==> src/rtl/exc_pkg.sv <==
// Shared exception codes and state/selector enums for the MEM-stage exception commit unit.
package exc_pkg;

  localparam logic [4:0] EXC_INT  = 5'h00;
  localparam logic [4:0] EXC_ADEL = 5'h04;
  localparam logic [4:0] EXC_ADES = 5'h05;
  localparam logic [4:0] EXC_SYS  = 5'h08;
  localparam logic [4:0] EXC_BP   = 5'h09;
  localparam logic [4:0] EXC_RI   = 5'h0a;
  localparam logic [4:0] EXC_OV   = 5'h0c;

  typedef enum logic [1:0] {
    IDLE     = 2'd0,
    DRAIN    = 2'd1,
    WAIT_ACK = 2'd2
  } exc_state_t;

  // Which address feeds BadVAddr for the winning exception.
  typedef enum logic [1:0] {
    BV_NONE = 2'd0,
    BV_IF   = 2'd1,
    BV_DATA = 2'd2
  } bv_sel_t;

endpackage

==> src/rtl/exc_prio_enc.sv <==
// Combinational priority encoder: exception flags plus pending interrupt -> {any, excode, badvaddr source}.
module exc_prio_enc
  import exc_pkg::*;
(
  input  logic       int_pend,
  input  logic       adel_if,
  input  logic       ri,
  input  logic       ov,
  input  logic       sys,
  input  logic       bp,
  input  logic       adel_ld,
  input  logic       ades,
  output logic       any,
  output logic [4:0] excode,
  output bv_sel_t    bv_sel
);

  always_comb begin
    any    = 1'b1;
    excode = EXC_INT;
    bv_sel = BV_NONE;
    if (int_pend) begin
      excode = EXC_INT;
    end else if (adel_if) begin
      excode = EXC_ADEL;
      bv_sel = BV_IF;
    end else if (ri) begin
      excode = EXC_RI;
    end else if (ov) begin
      excode = EXC_OV;
    end else if (sys) begin
      excode = EXC_SYS;
    end else if (bp) begin
      excode = EXC_BP;
    end else if (adel_ld) begin
      excode = EXC_ADEL;
      bv_sel = BV_DATA;
    end else if (ades) begin
      excode = EXC_ADES;
      bv_sel = BV_DATA;
    end else begin
      any = 1'b0;
    end
  end

endmodule

==> src/rtl/exc_commit.sv <==
// MEM-stage exception/ERET commit: drains outstanding data responses, commits once to CP0, kills until redirect ack.
// Optional EXC_INT_PEND_REG_EN registers the interrupt-pending term (one extra cycle of recognition latency).
module exc_commit
  import exc_pkg::*;
#(
  parameter int OUTS_W = 2
) (
  input  logic        clk,
  input  logic        resetn,
  input  logic        ms_valid,
  input  logic [31:0] ms_pc,
  input  logic        ms_bd,
  input  logic        ms_adel_if,
  input  logic        ms_ri,
  input  logic        ms_ov,
  input  logic        ms_sys,
  input  logic        ms_bp,
  input  logic        ms_adel_ld,
  input  logic        ms_ades,
  input  logic        ms_eret,
  input  logic [31:0] ms_if_badvaddr,
  input  logic [31:0] ms_data_addr,
  input  logic        status_ie,
  input  logic        status_exl,
  input  logic [7:0]  status_im,
  input  logic [7:0]  cause_ip,
  input  logic        data_req,
  input  logic        data_addr_ok,
  input  logic        data_data_ok,
  input  logic        redirect_ack,
  output logic        ms_stall,
  output logic        ms_kill,
  output logic        mem_req_block,
  output logic        cp0_ex,
  output logic        cp0_bd,
  output logic [4:0]  cp0_excode,
  output logic [31:0] cp0_pc,
  output logic [31:0] cp0_badvaddr,
  output logic        eret_flush,
  output logic [1:0]  state_dbg
);

  localparam logic [OUTS_W-1:0] OUTS_MAX = '1;
  localparam logic [OUTS_W-1:0] OUTS_ONE = {{(OUTS_W-1){1'b0}}, 1'b1};

  exc_state_t        state, state_nxt;
  logic [OUTS_W-1:0] outs;
  logic              outs_zero, inc, dec;
  logic              int_raw, int_pend, ex_any, eret_ev, ev;
  logic [4:0]        enc_excode;
  bv_sel_t           enc_bv_sel;
  logic [31:0]       enc_badvaddr;
  logic [4:0]        hold_excode;
  logic [31:0]       hold_pc, hold_badvaddr;
  logic              hold_bd, hold_eret;

  assign int_raw = (|(cause_ip & status_im)) & status_ie & ~status_exl;

`ifdef EXC_INT_PEND_REG_EN
  logic int_pend_q;
  always_ff @(posedge clk) begin
    if (!resetn || state == WAIT_ACK) int_pend_q <= 1'b0;
    else                              int_pend_q <= int_raw;
  end
  assign int_pend = int_pend_q & ms_valid;
`else
  assign int_pend = int_raw & ms_valid;
`endif

  exc_prio_enc u_prio (
    .int_pend (int_pend),
    .adel_if  (ms_valid & ms_adel_if),
    .ri       (ms_valid & ms_ri),
    .ov       (ms_valid & ms_ov),
    .sys      (ms_valid & ms_sys),
    .bp       (ms_valid & ms_bp),
    .adel_ld  (ms_valid & ms_adel_ld),
    .ades     (ms_valid & ms_ades),
    .any      (ex_any),
    .excode   (enc_excode),
    .bv_sel   (enc_bv_sel)
  );

  always_comb begin
    case (enc_bv_sel)
      BV_IF:   enc_badvaddr = ms_if_badvaddr;
      BV_DATA: enc_badvaddr = ms_data_addr;
      default: enc_badvaddr = 32'h0;
    endcase
  end

  // Exceptions always take precedence over ERET.
  assign eret_ev = ms_valid & ms_eret & ~ex_any;
  assign ev      = ex_any | eret_ev;

  // A data_ok with nothing outstanding is ignored.
  assign outs_zero = (outs == '0);
  assign inc       = data_req & data_addr_ok;
  assign dec       = data_data_ok & ~outs_zero;

  always_ff @(posedge clk) begin
    if (!resetn)                               outs <= '0;
    else if (inc && !dec && outs != OUTS_MAX)  outs <= outs + OUTS_ONE;
    else if (dec && !inc)                      outs <= outs - OUTS_ONE;
  end

  always_ff @(posedge clk) begin
    if (!resetn) begin
      hold_excode   <= '0;
      hold_pc       <= '0;
      hold_bd       <= 1'b0;
      hold_badvaddr <= '0;
      hold_eret     <= 1'b0;
    end else if (state == IDLE && ev && !outs_zero) begin
      hold_excode   <= enc_excode;
      hold_pc       <= ms_pc;
      hold_bd       <= ms_bd;
      hold_badvaddr <= enc_badvaddr;
      hold_eret     <= eret_ev;
    end
  end

  always_ff @(posedge clk) begin
    if (!resetn) state <= IDLE;
    else         state <= state_nxt;
  end

  always_comb begin
    state_nxt = state;
    case (state)
      IDLE:     if (ev) state_nxt = outs_zero ? WAIT_ACK : DRAIN;
      DRAIN:    if (outs_zero) state_nxt = WAIT_ACK;
      WAIT_ACK: if (redirect_ack) state_nxt = IDLE;
      default:  state_nxt = IDLE;
    endcase
  end

  always_comb begin
    ms_stall     = 1'b0;
    ms_kill      = 1'b0;
    cp0_ex       = 1'b0;
    cp0_bd       = 1'b0;
    cp0_excode   = '0;
    cp0_pc       = '0;
    cp0_badvaddr = '0;
    eret_flush   = 1'b0;
    case (state)
      IDLE: begin
        if (ev && outs_zero) begin
          cp0_ex     = ex_any;
          eret_flush = eret_ev;
          if (ex_any) begin
            cp0_excode   = enc_excode;
            cp0_pc       = ms_pc;
            cp0_bd       = ms_bd;
            cp0_badvaddr = enc_badvaddr;
          end
        end else if (ev) begin
          ms_stall = 1'b1;
        end
      end
      DRAIN: begin
        ms_stall = 1'b1;
        if (outs_zero) begin
          cp0_ex     = ~hold_eret;
          eret_flush = hold_eret;
          if (!hold_eret) begin
            cp0_excode   = hold_excode;
            cp0_pc       = hold_pc;
            cp0_bd       = hold_bd;
            cp0_badvaddr = hold_badvaddr;
          end
        end
      end
      WAIT_ACK: ms_kill = 1'b1;
      default: ;
    endcase
  end

  assign mem_req_block = (outs == OUTS_MAX) | ev | (state != IDLE);
  assign state_dbg     = state;

endmodule

==> config.mk <==
export PLATFORM = asap7
export DESIGN_NAME = exc_commit
export DESIGN_NICKNAME = d
export VERILOG_FILES = /design/src/rtl/exc_pkg.sv /design/src/rtl/exc_prio_enc.sv /design/src/rtl/exc_commit.sv
export SDC_FILE = /design/constraint.sdc
export NUM_CORES = 1
export LEC_CHECK = 0
export ABC_CLOCK_PERIOD_IN_PS = 385
export BUFFER_PORTS_ARGS = -buffer_cell BUFx2_ASAP7_75t_R
export CAP_MARGIN = 20
export CORE_AREA = 2 2 12.8 17.3
export CORNER = TC
export CTS_CLUSTER_SIZE = 30
export DETAILED_ROUTE_END_ITERATION = 7
export DIE_AREA = 0 0 14.8 19.3
export PLACE_DENSITY = 0.68
export SLEW_MARGIN = 25
export SYNTH_ARGS = -nofsm -noshare
export SYNTH_HDL_FRONTEND = slang
export SYNTH_SLANG_ARGS = --single-unit
==> constraint.sdc <==
# times in ps, capacitances in fF
create_clock -name clk -period 385 [get_ports clk]
set_input_delay 19.25 -clock clk [delete_from_list [all_inputs] [get_ports clk]]
set_output_delay 19.25 -clock clk [all_outputs]
set_load 3 [all_outputs]
==> asap7_excerpts/config.mk <==
# Some lines of asap7/config.mk
# The design's config.mk overrides what is set with ?=.
export DONT_USE_CELLS          = *x1p*_ASAP7* *xp*_ASAP7*
export DONT_USE_CELLS          += SDF* ICG*
export IO_PLACER_H             ?= M4
export IO_PLACER_V             ?= M5
export MIN_ROUTING_LAYER       ?= M2
export MIN_CLK_ROUTING_LAYER   ?= M4
export MAX_ROUTING_LAYER       ?= M7
==> asap7_excerpts/tech.lef <==
# Some lines of asap7/lef/asap7_tech_1x_201209.lef
LAYER M2
  TYPE ROUTING ;
  DIRECTION HORIZONTAL ;
  WIDTH 0.018 ;
  PITCH 0.045 0.036 ;
END M2
LAYER M3
  TYPE ROUTING ;
  DIRECTION VERTICAL ;
  PITCH 0.036 ;
  WIDTH 0.018 ;
END M3
LAYER M4
  TYPE ROUTING ;
  DIRECTION HORIZONTAL ;
  PITCH 0.048 ;
  WIDTH 0.024 ;
END M4
LAYER M5
  TYPE ROUTING ;
  DIRECTION VERTICAL ;
  PITCH 0.048 ;
  WIDTH 0.024 ;
END M5
LAYER M6
  TYPE ROUTING ;
  DIRECTION HORIZONTAL ;
  PITCH 0.064 ;
  WIDTH 0.032 ;
END M6
LAYER M7
  TYPE ROUTING ;
  DIRECTION VERTICAL ;
  PITCH 0.064 ;
  WIDTH 0.032 ;
  TYPE ROUTING ;
  DIRECTION VERTICAL ;
END M7
# Some lines of asap7/lef/asap7sc7p5t_28_R_1x_220121a.lef
SITE asap7sc7p5t
  CLASS CORE ;
  SIZE 0.054 BY 0.270 ;
END asap7sc7p5t
==> asap7_excerpts/setRC.tcl <==
# Some lines of asap7/setRC.tcl
# Resistance in kohm and capacitance in fF, per um of wire. Final timing uses extracted values instead.
set_layer_rc -layer M2 -resistance 4.62311E-02 -capacitance 1.84542E-01
set_layer_rc -layer M3 -resistance 3.63251E-02 -capacitance 1.53955E-01
set_layer_rc -layer M4 -resistance 2.03083E-02 -capacitance 1.89434E-01
set_layer_rc -layer M5 -resistance 1.93005E-02 -capacitance 1.71593E-01
set_layer_rc -layer M6 -resistance 1.18619E-02 -capacitance 1.76146E-01
set_layer_rc -layer M7 -resistance 1.25311E-02 -capacitance 1.47030E-01
set_wire_rc -signal -resistance 3.23151E-02 -capacitance 1.73323E-01
set_wire_rc -clock -resistance 5.13971E-02 -capacitance 1.44549E-01
==> asap7_excerpts/cells.lib <==
/* Parts of the Liberty data used for synthesis and timing (excerpt, values as in the source). It
   holds, for a selection of cell families, the type with the most total area after synthesis of run
   1. It also covers part of the worst setup path after layout of run 1. Some of that path's arcs
   have their delay table, with only the index points near the path's slews and loads. Where several
   tables fit an arc's edges, the slowest sets its delay; tables that set no delay on this path are
   left out. Units and nominal conditions, the same in each file, are given once. Other cells,
   attributes and tables are omitted. */
/* asap7/lib/NLDM/asap7sc7p5t_AO_RVT_TT_nldm_211120.lib.gz */
library (asap7sc7p5t_AO_RVT_TT_nldm_211120) {
  delay_model : table_lookup;
  capacitive_load_unit (1,ff);
  leakage_power_unit : "1pW";
  time_unit : "1ps";
  voltage_unit : "1V";
  nom_temperature : 25;
  nom_voltage : 0.7;
  operating_conditions (PVT_0P7V_25C) {
    process : 1;
    temperature : 25;
    voltage : 0.7;
  }
  lu_table_template (delay_template_7x7_x1) {
    variable_1 : input_net_transition;
    variable_2 : total_output_net_capacitance;
  }
  cell (AO22x1_ASAP7_75t_R) {
    area : 0.13122;
    pin (Y) {
      direction : output;
      function : "(A1 * A2) + (B1 * B2)";
      timing () {
        related_pin : "A2";
        timing_sense : positive_unate;
        timing_type : combinational;
        when : "(A1 * !B1 * B2)";
        cell_rise (delay_template_7x7_x1) {
          index_1 ("40, 80");
          index_2 ("0.72, 1.44, 2.88");
          values ( \
            "31.8018, 35.4712, 41.8559", \
            "39.4461, 43.2104, 49.6956" \
          );
        }
      }
    }
    pin (A1) {
      direction : input;
      capacitance : 0.373286;
    }
    pin (A2) {
      direction : input;
      capacitance : 0.408576;
    }
    pin (B1) {
      direction : input;
      capacitance : 0.396932;
    }
    pin (B2) {
      direction : input;
      capacitance : 0.423442;
    }
  }
  cell (AO22x2_ASAP7_75t_R) {
    area : 0.1458;
    leakage_power () {
      value : 189.949;
    }
    pin (Y) {
      direction : output;
      function : "(A1 * A2) + (B1 * B2)";
    }
    pin (A1) {
      direction : input;
      capacitance : 0.510194;
    }
    pin (A2) {
      direction : input;
      capacitance : 0.558678;
    }
    pin (B1) {
      direction : input;
      capacitance : 0.546109;
    }
    pin (B2) {
      direction : input;
      capacitance : 0.584891;
    }
  }
}
/* asap7/lib/NLDM/asap7sc7p5t_INVBUF_RVT_TT_nldm_220122.lib.gz */
library (asap7sc7p5t_INVBUF_RVT_TT_nldm_211120) {
  lu_table_template (delay_template_7x7_x1) {
    variable_1 : input_net_transition;
    variable_2 : total_output_net_capacitance;
  }
  cell (BUFx10_ASAP7_75t_R) {
    area : 0.20412;
    pin (Y) {
      direction : output;
      function : "A";
      timing () {
        related_pin : "A";
        timing_sense : positive_unate;
        timing_type : combinational;
        cell_rise (delay_template_7x7_x1) {
          index_1 ("10, 20, 40");
          index_2 ("23.04, 46.08");
          values ( \
            "29.9864, 39.885", \
            "33.5254, 43.3769", \
            "39.7424, 49.6565" \
          );
        }
      }
    }
    pin (A) {
      direction : input;
      capacitance : 1.20694;
    }
  }
  cell (BUFx2_ASAP7_75t_R) {
    area : 0.0729;
    pin (Y) {
      direction : output;
      function : "A";
      timing () {
        related_pin : "A";
        timing_sense : positive_unate;
        timing_type : combinational;
        cell_rise (delay_template_7x7_x1) {
          index_1 ("10, 20");
          index_2 ("2.88, 5.76");
          values ( \
            "22.2233, 28.3809", \
            "25.515, 31.5351" \
          );
        }
      }
    }
    pin (A) {
      direction : input;
      capacitance : 0.534279;
    }
  }
  cell (INVx1_ASAP7_75t_R) {
    area : 0.04374;
    leakage_power () {
      value : 51.1588;
    }
    pin (Y) {
      direction : output;
      function : "!A";
      timing () {
        related_pin : "A";
        timing_sense : negative_unate;
        timing_type : combinational;
        cell_rise (delay_template_7x7_x1) {
          index_1 ("20, 40, 80");
          index_2 ("2.88, 5.76");
          values ( \
            "21.1646, 32.4575", \
            "28.2361, 39.9619", \
            "38.7407, 54.3196" \
          );
        }
      }
    }
    pin (A) {
      direction : input;
      capacitance : 0.619928;
    }
  }
}
/* asap7/lib/NLDM/asap7sc7p5t_OA_RVT_TT_nldm_211120.lib.gz */
library (asap7sc7p5t_OA_RVT_TT_nldm_211120) {
  cell (OA21x2_ASAP7_75t_R) {
    area : 0.10206;
    leakage_power () {
      value : 177.822;
    }
    pin (Y) {
      direction : output;
      function : "(A1 * B) + (A2 * B)";
    }
    pin (A1) {
      direction : input;
      capacitance : 0.554684;
    }
    pin (A2) {
      direction : input;
      capacitance : 0.584891;
    }
    pin (B) {
      direction : input;
      capacitance : 0.572654;
    }
  }
}
/* asap7/lib/NLDM/asap7sc7p5t_SEQ_RVT_TT_nldm_220123.lib */
library (asap7sc7p5t_SEQ_RVT_TT_nldm_220123) {
  lu_table_template (delay_template_7x7) {
    variable_1 : input_net_transition;
    variable_2 : total_output_net_capacitance;
  }
  cell (DFFHQNx1_ASAP7_75t_R) {
    area : 0.2916;
    leakage_power () {
      value : 229.737;
    }
    pin (QN) {
      direction : output;
      function : "IQN";
    }
    pin (CLK) {
      direction : input;
      capacitance : 0.474736;
    }
    pin (D) {
      direction : input;
      capacitance : 0.558822;
    }
    ff (IQN,IQNN) {
      clocked_on : "CLK";
      next_state : "!D";
    }
  }
  cell (DFFHQNx2_ASAP7_75t_R) {
    area : 0.30618;
    pin (QN) {
      direction : output;
      function : "IQN";
      timing () {
        related_pin : "CLK";
        timing_sense : non_unate;
        timing_type : rising_edge;
        cell_fall (delay_template_7x7) {
          index_1 ("10, 20, 40");
          index_2 ("5.76, 11.52");
          values ( \
            "74.138, 87.8668", \
            "77.445, 91.1746", \
            "83.1076, 96.8401" \
          );
        }
      }
    }
    pin (CLK) {
      direction : input;
      capacitance : 0.474859;
    }
    pin (D) {
      direction : input;
      capacitance : 0.559029;
    }
    ff (IQN,IQNN) {
      clocked_on : "CLK";
      next_state : "!D";
    }
  }
}
/* asap7/lib/NLDM/asap7sc7p5t_SIMPLE_RVT_TT_nldm_211120.lib.gz */
library (asap7sc7p5t_SIMPLE_RVT_TT_nldm_211120) {
  lu_table_template (delay_template_7x7_x1) {
    variable_1 : input_net_transition;
    variable_2 : total_output_net_capacitance;
  }
  cell (AND4x2_ASAP7_75t_R) {
    area : 0.11664;
    pin (Y) {
      direction : output;
      function : "(A * B * C * D)";
      timing () {
        related_pin : "A";
        timing_sense : positive_unate;
        timing_type : combinational;
        cell_rise (delay_template_7x7_x1) {
          index_1 ("10, 20, 40");
          index_2 ("2.88, 5.76");
          values ( \
            "38.5448, 46.2172", \
            "41.0881, 48.7521", \
            "46.9299, 54.574" \
          );
        }
      }
    }
    pin (A) {
      direction : input;
      capacitance : 0.594102;
    }
    pin (B) {
      direction : input;
      capacitance : 0.551155;
    }
    pin (C) {
      direction : input;
      capacitance : 0.548683;
    }
    pin (D) {
      direction : input;
      capacitance : 0.565816;
    }
  }
  cell (OR2x2_ASAP7_75t_R) {
    area : 0.08748;
    leakage_power () {
      value : 150.186;
    }
    pin (Y) {
      direction : output;
      function : "(A) + (B)";
    }
    pin (A) {
      direction : input;
      capacitance : 0.506717;
    }
    pin (B) {
      direction : input;
      capacitance : 0.520764;
    }
  }
}
# --- The excerpt's cells in the synthesized netlist of run 1 ---
synth_cell_usage:
  columns: ["lib_cell", "count", "total_area_um2"]
  rows:
  - ["DFFHQNx1", 74, 21.578]
  - ["AO22x2", 50, 7.290]
  - ["OA21x2", 70, 7.144]
  - ["AO22x1", 52, 6.823]
  - ["INVx1", 78, 3.412]
  - ["OR2x2", 34, 2.974]
  - ["BUFx2", 40, 2.916]
  - ["AND4x2", 1, 0.117]
  - ["other types (19)", 110, 11.358]
  - ["total", 509, 63.613]

# --- Cell delays on the worst setup path of the routed design of run 1 ---
# With extracted wires. A load is pins plus wire; the timer also models wire resistance, so a delay can differ from the table's value at that load.
layout_path_start:
  path_type: "flip-flop to output port"
  launch_clock_arrival_ps: 63.1
layout_arcs:
  columns: ["lib_cell", "pins", "edges", "input_wire_delay_ps", "in_slew_ps", "output_load_fF", "cell_delay_ps"]
  rows:
  - ["DFFHQNx2", "CLK -> QN", "rise -> fall", 0.0, 26.2, 6.94, 81.7]
  - ["INVx1", "A -> Y", "fall -> rise", 0.9, 45.9, 2.93, 29.9]
  - ["AND4x2", "A -> Y", "rise -> rise", 0.2, 36.0, 5.10, 51.5]
  - ["BUFx10", "A -> Y", "rise -> rise", 0.4, 35.0, 42.59, 39.6]
  - ["AO22x1", "A2 -> Y", "rise -> rise", 20.7, 79.5, 0.74, 39.4]
  - ["BUFx2", "A -> Y", "rise -> rise", 0.1, 14.7, 3.35, 24.6]
layout_path_end:
  t_arrival_ps: 352.5
  required_ps: 365.8
  slack_ps: 13.3

==> flow_metrics.tcl, run 1 <==
set metrics [dict create \
    track_usage 0.07499 \
    slew_violations 0 \
    clkTransAtPathRegs_ps 26 \
    drt_iter0_markers 113 \
    syn_nets 639 \
    die-height_um 19.30 \
    synth.area.top_cells "DFFHQNx1 (34%), AO22x2 (11%), OA21x2 (11%)" \
    multi_input_area_um2 34.89 \
    yosys_register_bits 74 \
    leakage_uw 0.08526 \
    post_drt_wl_per_cell_um 2.107 \
    grt_pass1_wl_um 2791 \
    fin_tns_setup_ps 0 \
    crit_type "reg -> out" \
    grt.overflow.total 0 \
    synth_top_area_cell "DFFHQNx1" \
    yosys_warnings 1 \
    synth_seq_area_share 0.3392 \
    power_density_nw_per_um2 7344 \
    grt_max_degree 64 \
    netlist_area_um2 63.61 \
    drive_gt1_frac 0.6535 \
    crit_fanout 63 \
    ys_top_cells_by_count "INVx1 (78), DFFHQNx1 (74), OA21x2 (70), AO22x1 (52), AO22x2 (50)" \
    gp_congestion 0.5434 \
    regArea_um2 21.59 \
    pre_cts_slack_ps 41.56 \
    crit_path_top_delay_cell "DFFHQNx2" \
    worst_path_largest_cell_delay_ps 82 \
    core_um2 162.5 \
    totalWireLength_um 1835 \
    irDropWorstVdd_v 0.004550 \
    cts_htree_levels 3 \
    grt_pass1_vias 5618 \
    hold_viol_final 0 \
    cts-root-buf "BUFx4" \
    synth_area_per_cell_um2 0.1250 \
    relSlewSlack 0.6367 \
    status "complete, no violations" \
    r2r_cells 6 \
    use_m4 0.03758 \
    whs_ps 3.545 \
    fin_area_um2 86.97 \
    placed_cells 790 \
    port_buffers 205 \
    synth-async-reset-ratio 0 \
    clock_path_buffers 2 \
    timing.rr.start "outs[1]$_SDFFE_PN0P_" \
    fin_cells 871 \
    crit_arrival_ps 352 \
    drcViolationCount 0 \
    rows 56 \
    layout_min_cycle_time_ps 371.7 \
    route.vias.total 5705 \
    cts_tree "done" \
    antenna_cells 0 \
    cts_buffers 9 \
    start_util 0.3915 \
    min_to "hold_badvaddr[0]$_SDFFE_PN0P_" \
    area_growth_pct 36.72 \
    worst_pin_slew_ps 116.3 \
    clk_latency_ps 63 \
    io_pins 207 \
    crit_path_start_kind "register" \
    synth.most_common_cell "INVx1" \
    nets 884 \
    ant_nets 0 \
    synth_flop_cell "DFFHQNx1" \
    via_per_inst 6.550 \
    dpl-instance-area_um2 79.67 \
    dieArea_um2 285.6 \
    rsz0062_at_grt "no" \
    setup_viol 0 \
    nFillCells 863 \
    netlist.area_leader.share 0.3392 \
    dr.pass1.iters 4 \
    cts.sinks 74 \
    min_path_cells 3 \
    finalCritPeriodShare 0.9655 \
    max-cap-violations 0 \
    dp_hpwl_um 1407 \
    r2r_setup_slack_ps 64 \
    path_cells "INVx1, AND4x2, BUFx10, AO22x1, BUFx2" \
    grtUsagem2 0.1370 \
    worst_slack_ps 13.27 \
    netlist-cell-type-count 27 \
    worstHoldStart "ms_if_badvaddr[0]" \
    grt_util_m3 0.1497 \
    die_width_um 14.80 \
    netlist_instances 509 \
    fin_worst_skew_ps 4.118 \
    busiest_layer "M3" \
    hold_class "in -> reg" \
    cp-end-kind "primary output" \
    cp_data_required_time_ps 366 \
    rr_endpoint "hold_badvaddr[29]$_SDFFE_PN0P_" \
    timing.fmax_mhz 2690 \
]
[placed cells by master, fill, tap and decap left out]
cell	netlist	final
AND2x2	4	4
AND2x4	1	1
AND3x1	13	13
AND4x1	3	2
AND4x2	1	2
AND5x1	1	1
AO21x1	9	9
AO221x1	1	1
AO22x1	52	52
AO22x2	50	50
AO32x1	2	2
AOI21x1	2	2
BUFx10	0	3
BUFx12f	0	2
BUFx2	40	268
BUFx24	0	2
BUFx3	4	8
BUFx4	0	9
BUFx4f	0	2
BUFx6f	3	1
DFFHQNx1	74	73
DFFHQNx2	0	1
INVx1	78	78
INVx5	0	1
INVx6	0	1
NAND2x1	8	8
NOR2x1	6	6
OA211x2	37	37
OA21x2	70	70
OAI21x1	4	4
OAI22x1	1	1
OR2x2	34	34
OR3x1	7	7
OR4x1	3	3
TIELOx1	1	1
[sequential cells by signal (all words and copies together), names as in the netlist]
signal	flops
hold_badvaddr	32
hold_pc	32
hold_bd	1
hold_excode	4
hold_eret	1
state_dbg	2
outs	2
[layout make-up]
cell class	instances	area share
Multi-Input combinational cell	309	0.4012
Sequential cell	74	0.2483
Timing Repair Buffer	281	0.2451
Inverter	78	0.03923
Tap cell	112	0.03755
Clock buffer	14	0.02565
Clock inverter	2	0.002515
Tie cell	1	0.0005029
[critical path: cells and delay by family (launching register included)]
family | cells | cell delay [ps]
flip-flops | 1 | 82
buffers and inverters | 3 | 94
AND/OR/NAND/NOR | 1 | 51
AO/OA/AOI/OAI | 1 | 39
[per-layer routing]
metal  wire, um  up-vias
M6            0        0
M4          203      122
M1            -     2304
M7            0        -
M2          611     2920
M5          175        0
M3          845      359
[power breakdown]
group | internal [uW] | switching [uW] | leakage [uW]
clock network | 117 | 85.5 | 0.00337
logic | 93.0 | 89.1 | 0.0655
registers | 249 | 5.09 | 0.0164
total | 459 | 180 | 0.0853
[stage by stage]
| stage | utilization | power, uW |
|---|---|---|
| after global routing | 0.5353 | 658.0 |
| after floorplan | - | 383.5 |
| final | 0.5353 | 638.7 |
| after detailed placement | 0.4903 | 436.3 |
| after CTS | 0.5298 | 641.0 |
| after global placement | 0.4871 | 433.2 |
[cells by family after synthesis]
family          share of synthesized area
other cells                     0.0006876
buf+inv                            0.1118
flops                              0.3392
compound gates                     0.4336
simple gates                       0.1146
[worst max path at each step]
| stage | start | end | slack [ps] |
|---|---|---|---|
| after floorplan | outs[0]$_SDFFE_PN0P_ | hold_pc[14]$_SDFFE_PN0P_ | 108 |
| after global placement | cause_ip[2] | cp0_pc[4] | 48 |
| after detailed placement | cause_ip[2] | cp0_pc[4] | 42 |
| after CTS | outs[1]$_SDFFE_PN0P_ | cp0_excode[1] | 0.9 |
| after global routing | state_dbg[0]$_SDFFE_PN0P_ | cp0_pc[3] | 1 |
| final | state_dbg[0]$_SDFFE_PN0P_ | cp0_pc[1] | 13 |
[repair_timing]
item,in CTS,in global routing
gates resized for setup,1,3
hold buffers,54,9
setup endpoints to repair,1,59
hold endpoints to repair,32,8
gates cloned,0,0
setup buffers,0,2
Note: power is estimated with default switching activity, not from simulation.
==> run 2: changes to the inputs <==
--- a/config.mk
+++ b/config.mk
@@ -10,10 +10,12 @@
 export CAP_MARGIN = 20
 export CORE_AREA = 2 2 12.8 17.3
 export CORNER = TC
+export CTS_BUF_LIST = BUFx4_ASAP7_75t_R
 export CTS_CLUSTER_SIZE = 30
 export DETAILED_ROUTE_END_ITERATION = 7
 export DIE_AREA = 0 0 14.8 19.3
 export PLACE_DENSITY = 0.68
+export REMOVE_ABC_BUFFERS = 1
 export SLEW_MARGIN = 25
 export SYNTH_ARGS = -nofsm -noshare
 export SYNTH_HDL_FRONTEND = slang
==> flow_metrics.tcl, run 2 (synthesis gave the netlist of run 1 again) <==
set metrics [dict create \
    status "complete, no violations" \
    cts_tree "done" \
    cts_htree_levels 3 \
    cts.sinks 74 \
    die-height_um 19.30 \
    final_util 0.5347 \
    clock_path_buffers 2 \
    totalWireLength_um 1878 \
    route.vias.total 5759 \
    grt_pass1_wl_um 2854 \
    cts-root-buf "BUFx4" \
    port_buffers 205 \
    fin_worst_skew_ps 4.104 \
    path_buf_inv 2 \
    timing.fmax_mhz 2713 \
    swShare 0.3115 \
    io_pins 207 \
    power_uw 579.8 \
    crit_fanout 21 \
    pre_cts_slack_ps 52.42 \
    final_common_cell "BUFx2" \
    ant_nets 0 \
    dr.pass1.iters 3 \
    gp_congestion 0.5854 \
    cts_buffers 9 \
    top_regs "hold_badvaddr: 32 flops, hold_pc: 32 flops, hold_excode: 4 flops" \
    core_um2 162.5 \
    grt_max_degree 70 \
    wl_m2_um 638 \
    rows 56 \
    rsz0062_at_grt "no" \
    crit_path_top_delay_cell "DFFHQNx1" \
    track_usage 0.07705 \
    cp_data_required_time_ps 366 \
    clkTransAtPathRegs_ps 24 \
    crit_type "reg -> out" \
    slew_violations 0 \
    path_cells "NAND2x1, AND3x1, OA21x2, BUFx6f, AO21x1, BUFx2" \
    area_growth_pct 36.58 \
    worst-path-stages 6 \
    finalCritPeriodShare 0.9573 \
    leakage_uw 0.08469 \
    irDropWorstVdd_v 0.002452 \
    crit_arrival_ps 349 \
    internal_power_uw 399.1 \
    cpLargestDelayFamily "simple AND/OR/NAND/NOR gates" \
    layout_common_cells "BUFx2 (267), INVx1 (78), DFFHQNx1 (74)" \
    crit_path_start_kind "register" \
    min_path_cells 3 \
    wl_m4_um 231 \
    power.share.clock 0.240 \
    dieArea_um2 285.6 \
    grt.overflow.total 0 \
    hold_viol_final 0 \
    power_density_nw_per_um2 6673 \
    r2r_cells 6 \
    grt_pass1_vias 5577 \
    relSlewSlack 0.4630 \
    nets 889 \
    drcViolationCount 0 \
    setup_viol 0 \
    dp_hpwl_um 1434 \
    p_switching_uw 180.6 \
    start_util 0.3915 \
    worst_pin_slew_ps 171.8 \
    hold_class "in -> reg" \
    worst_path_largest_cell_delay_ps 71 \
    via_per_inst 6.574 \
    p_seq_frac 0.438 \
    drt_iter0_markers 113 \
    post_drt_wl_per_cell_um 2.144 \
    max-cap-violations 0 \
    drive_gt1_frac 0.6545 \
    worst_slack_ps 16.46 \
    layout_min_cycle_time_ps 368.5 \
    dr_wl_m3_um 850 \
    top_layer_used "M5" \
    combPwrFrac 0.323 \
    antenna_cells 0 \
    cp-end-kind "primary output" \
    clk_latency_ps 63 \
    die_width_um 14.80 \
]
[run 2: cell count changes in the layout (fill, tap and decap cells not counted), moves of 2 or more]
cell,delta
BUFx10,-3
BUFx4f,-2
BUFx3,+2
BUFx6f,+5
BUFx24,-2
INVx2,+2
[run 2: final cells by class]
class                      instances  area, um^2
multi-input combinational        309       34.89
tie                                1     0.04374
clock inverter                     6      0.6998
sequential                        74       21.58
inverter                          78       3.412
fill                             871       75.60
timing repair buffer             286       21.97
clock buffer                      10       1.021
tap                              112       3.266
[run 2: power groups by stage]
stage / clock (uW) / combinational [uW] / sequential (uW)
after global routing: 149 / 197 / 254
after CTS: 142 / 186 / 254
after floorplan: 0 / 105 / 263
after global placement: 0 / 173 / 264
after detailed placement: 0 / 177 / 264
final: 139 / 187 / 254
[run 2: metal layers]
layer,global-route usage,up-vias
M1,-,2314
M2,0.1467,2957
M3,0.1501,358
M4,0.04515,130
M5,0.03668,0
M6,0,0
M7,0,-
[run 2: stage by stage]
stage / instance area (um^2) / hold WS (ps) / cells / TNS (ps)
detailed placement: 80.16 / 65.83 / 793 / 0
finish: 86.88 / 3.618 / 876 / 0
floorplan: 59.91 / 22.02 / 462 / -112.1
global placement: 79.58 / 66.82 / 791 / 0
CTS: 85.75 / 0.1459 / 862 / 0
global route: 86.88 / 0.4246 / 876 / 0
[run 2: tightest hold or removal path: stages]
cell and delay (ps):
BUFx2 15, AO22x1 23, OA21x2 24
[run 2: worst paths after layout]
kind,start,end,slack [ps]
worst max-delay path,outs[1]$_SDFFE_PN0P_,ms_stall,16
worst min-delay path,ms_data_addr[30],hold_badvaddr[30]$_SDFFE_PN0P_,4
worst max register to register,outs[1]$_SDFFE_PN0P_,hold_pc[28]$_SDFFE_PN0P_,40
worst min register to register,hold_pc[8]$_SDFFE_PN0P_,hold_pc[8]$_SDFFE_PN0P_,75
[run 2: timing repair]
item,CTS,global route
setup endpoints to repair,0,25
hold buffers,53,9
hold endpoints to repair,30,9
resized for setup,0,2
setup buffers,0,5
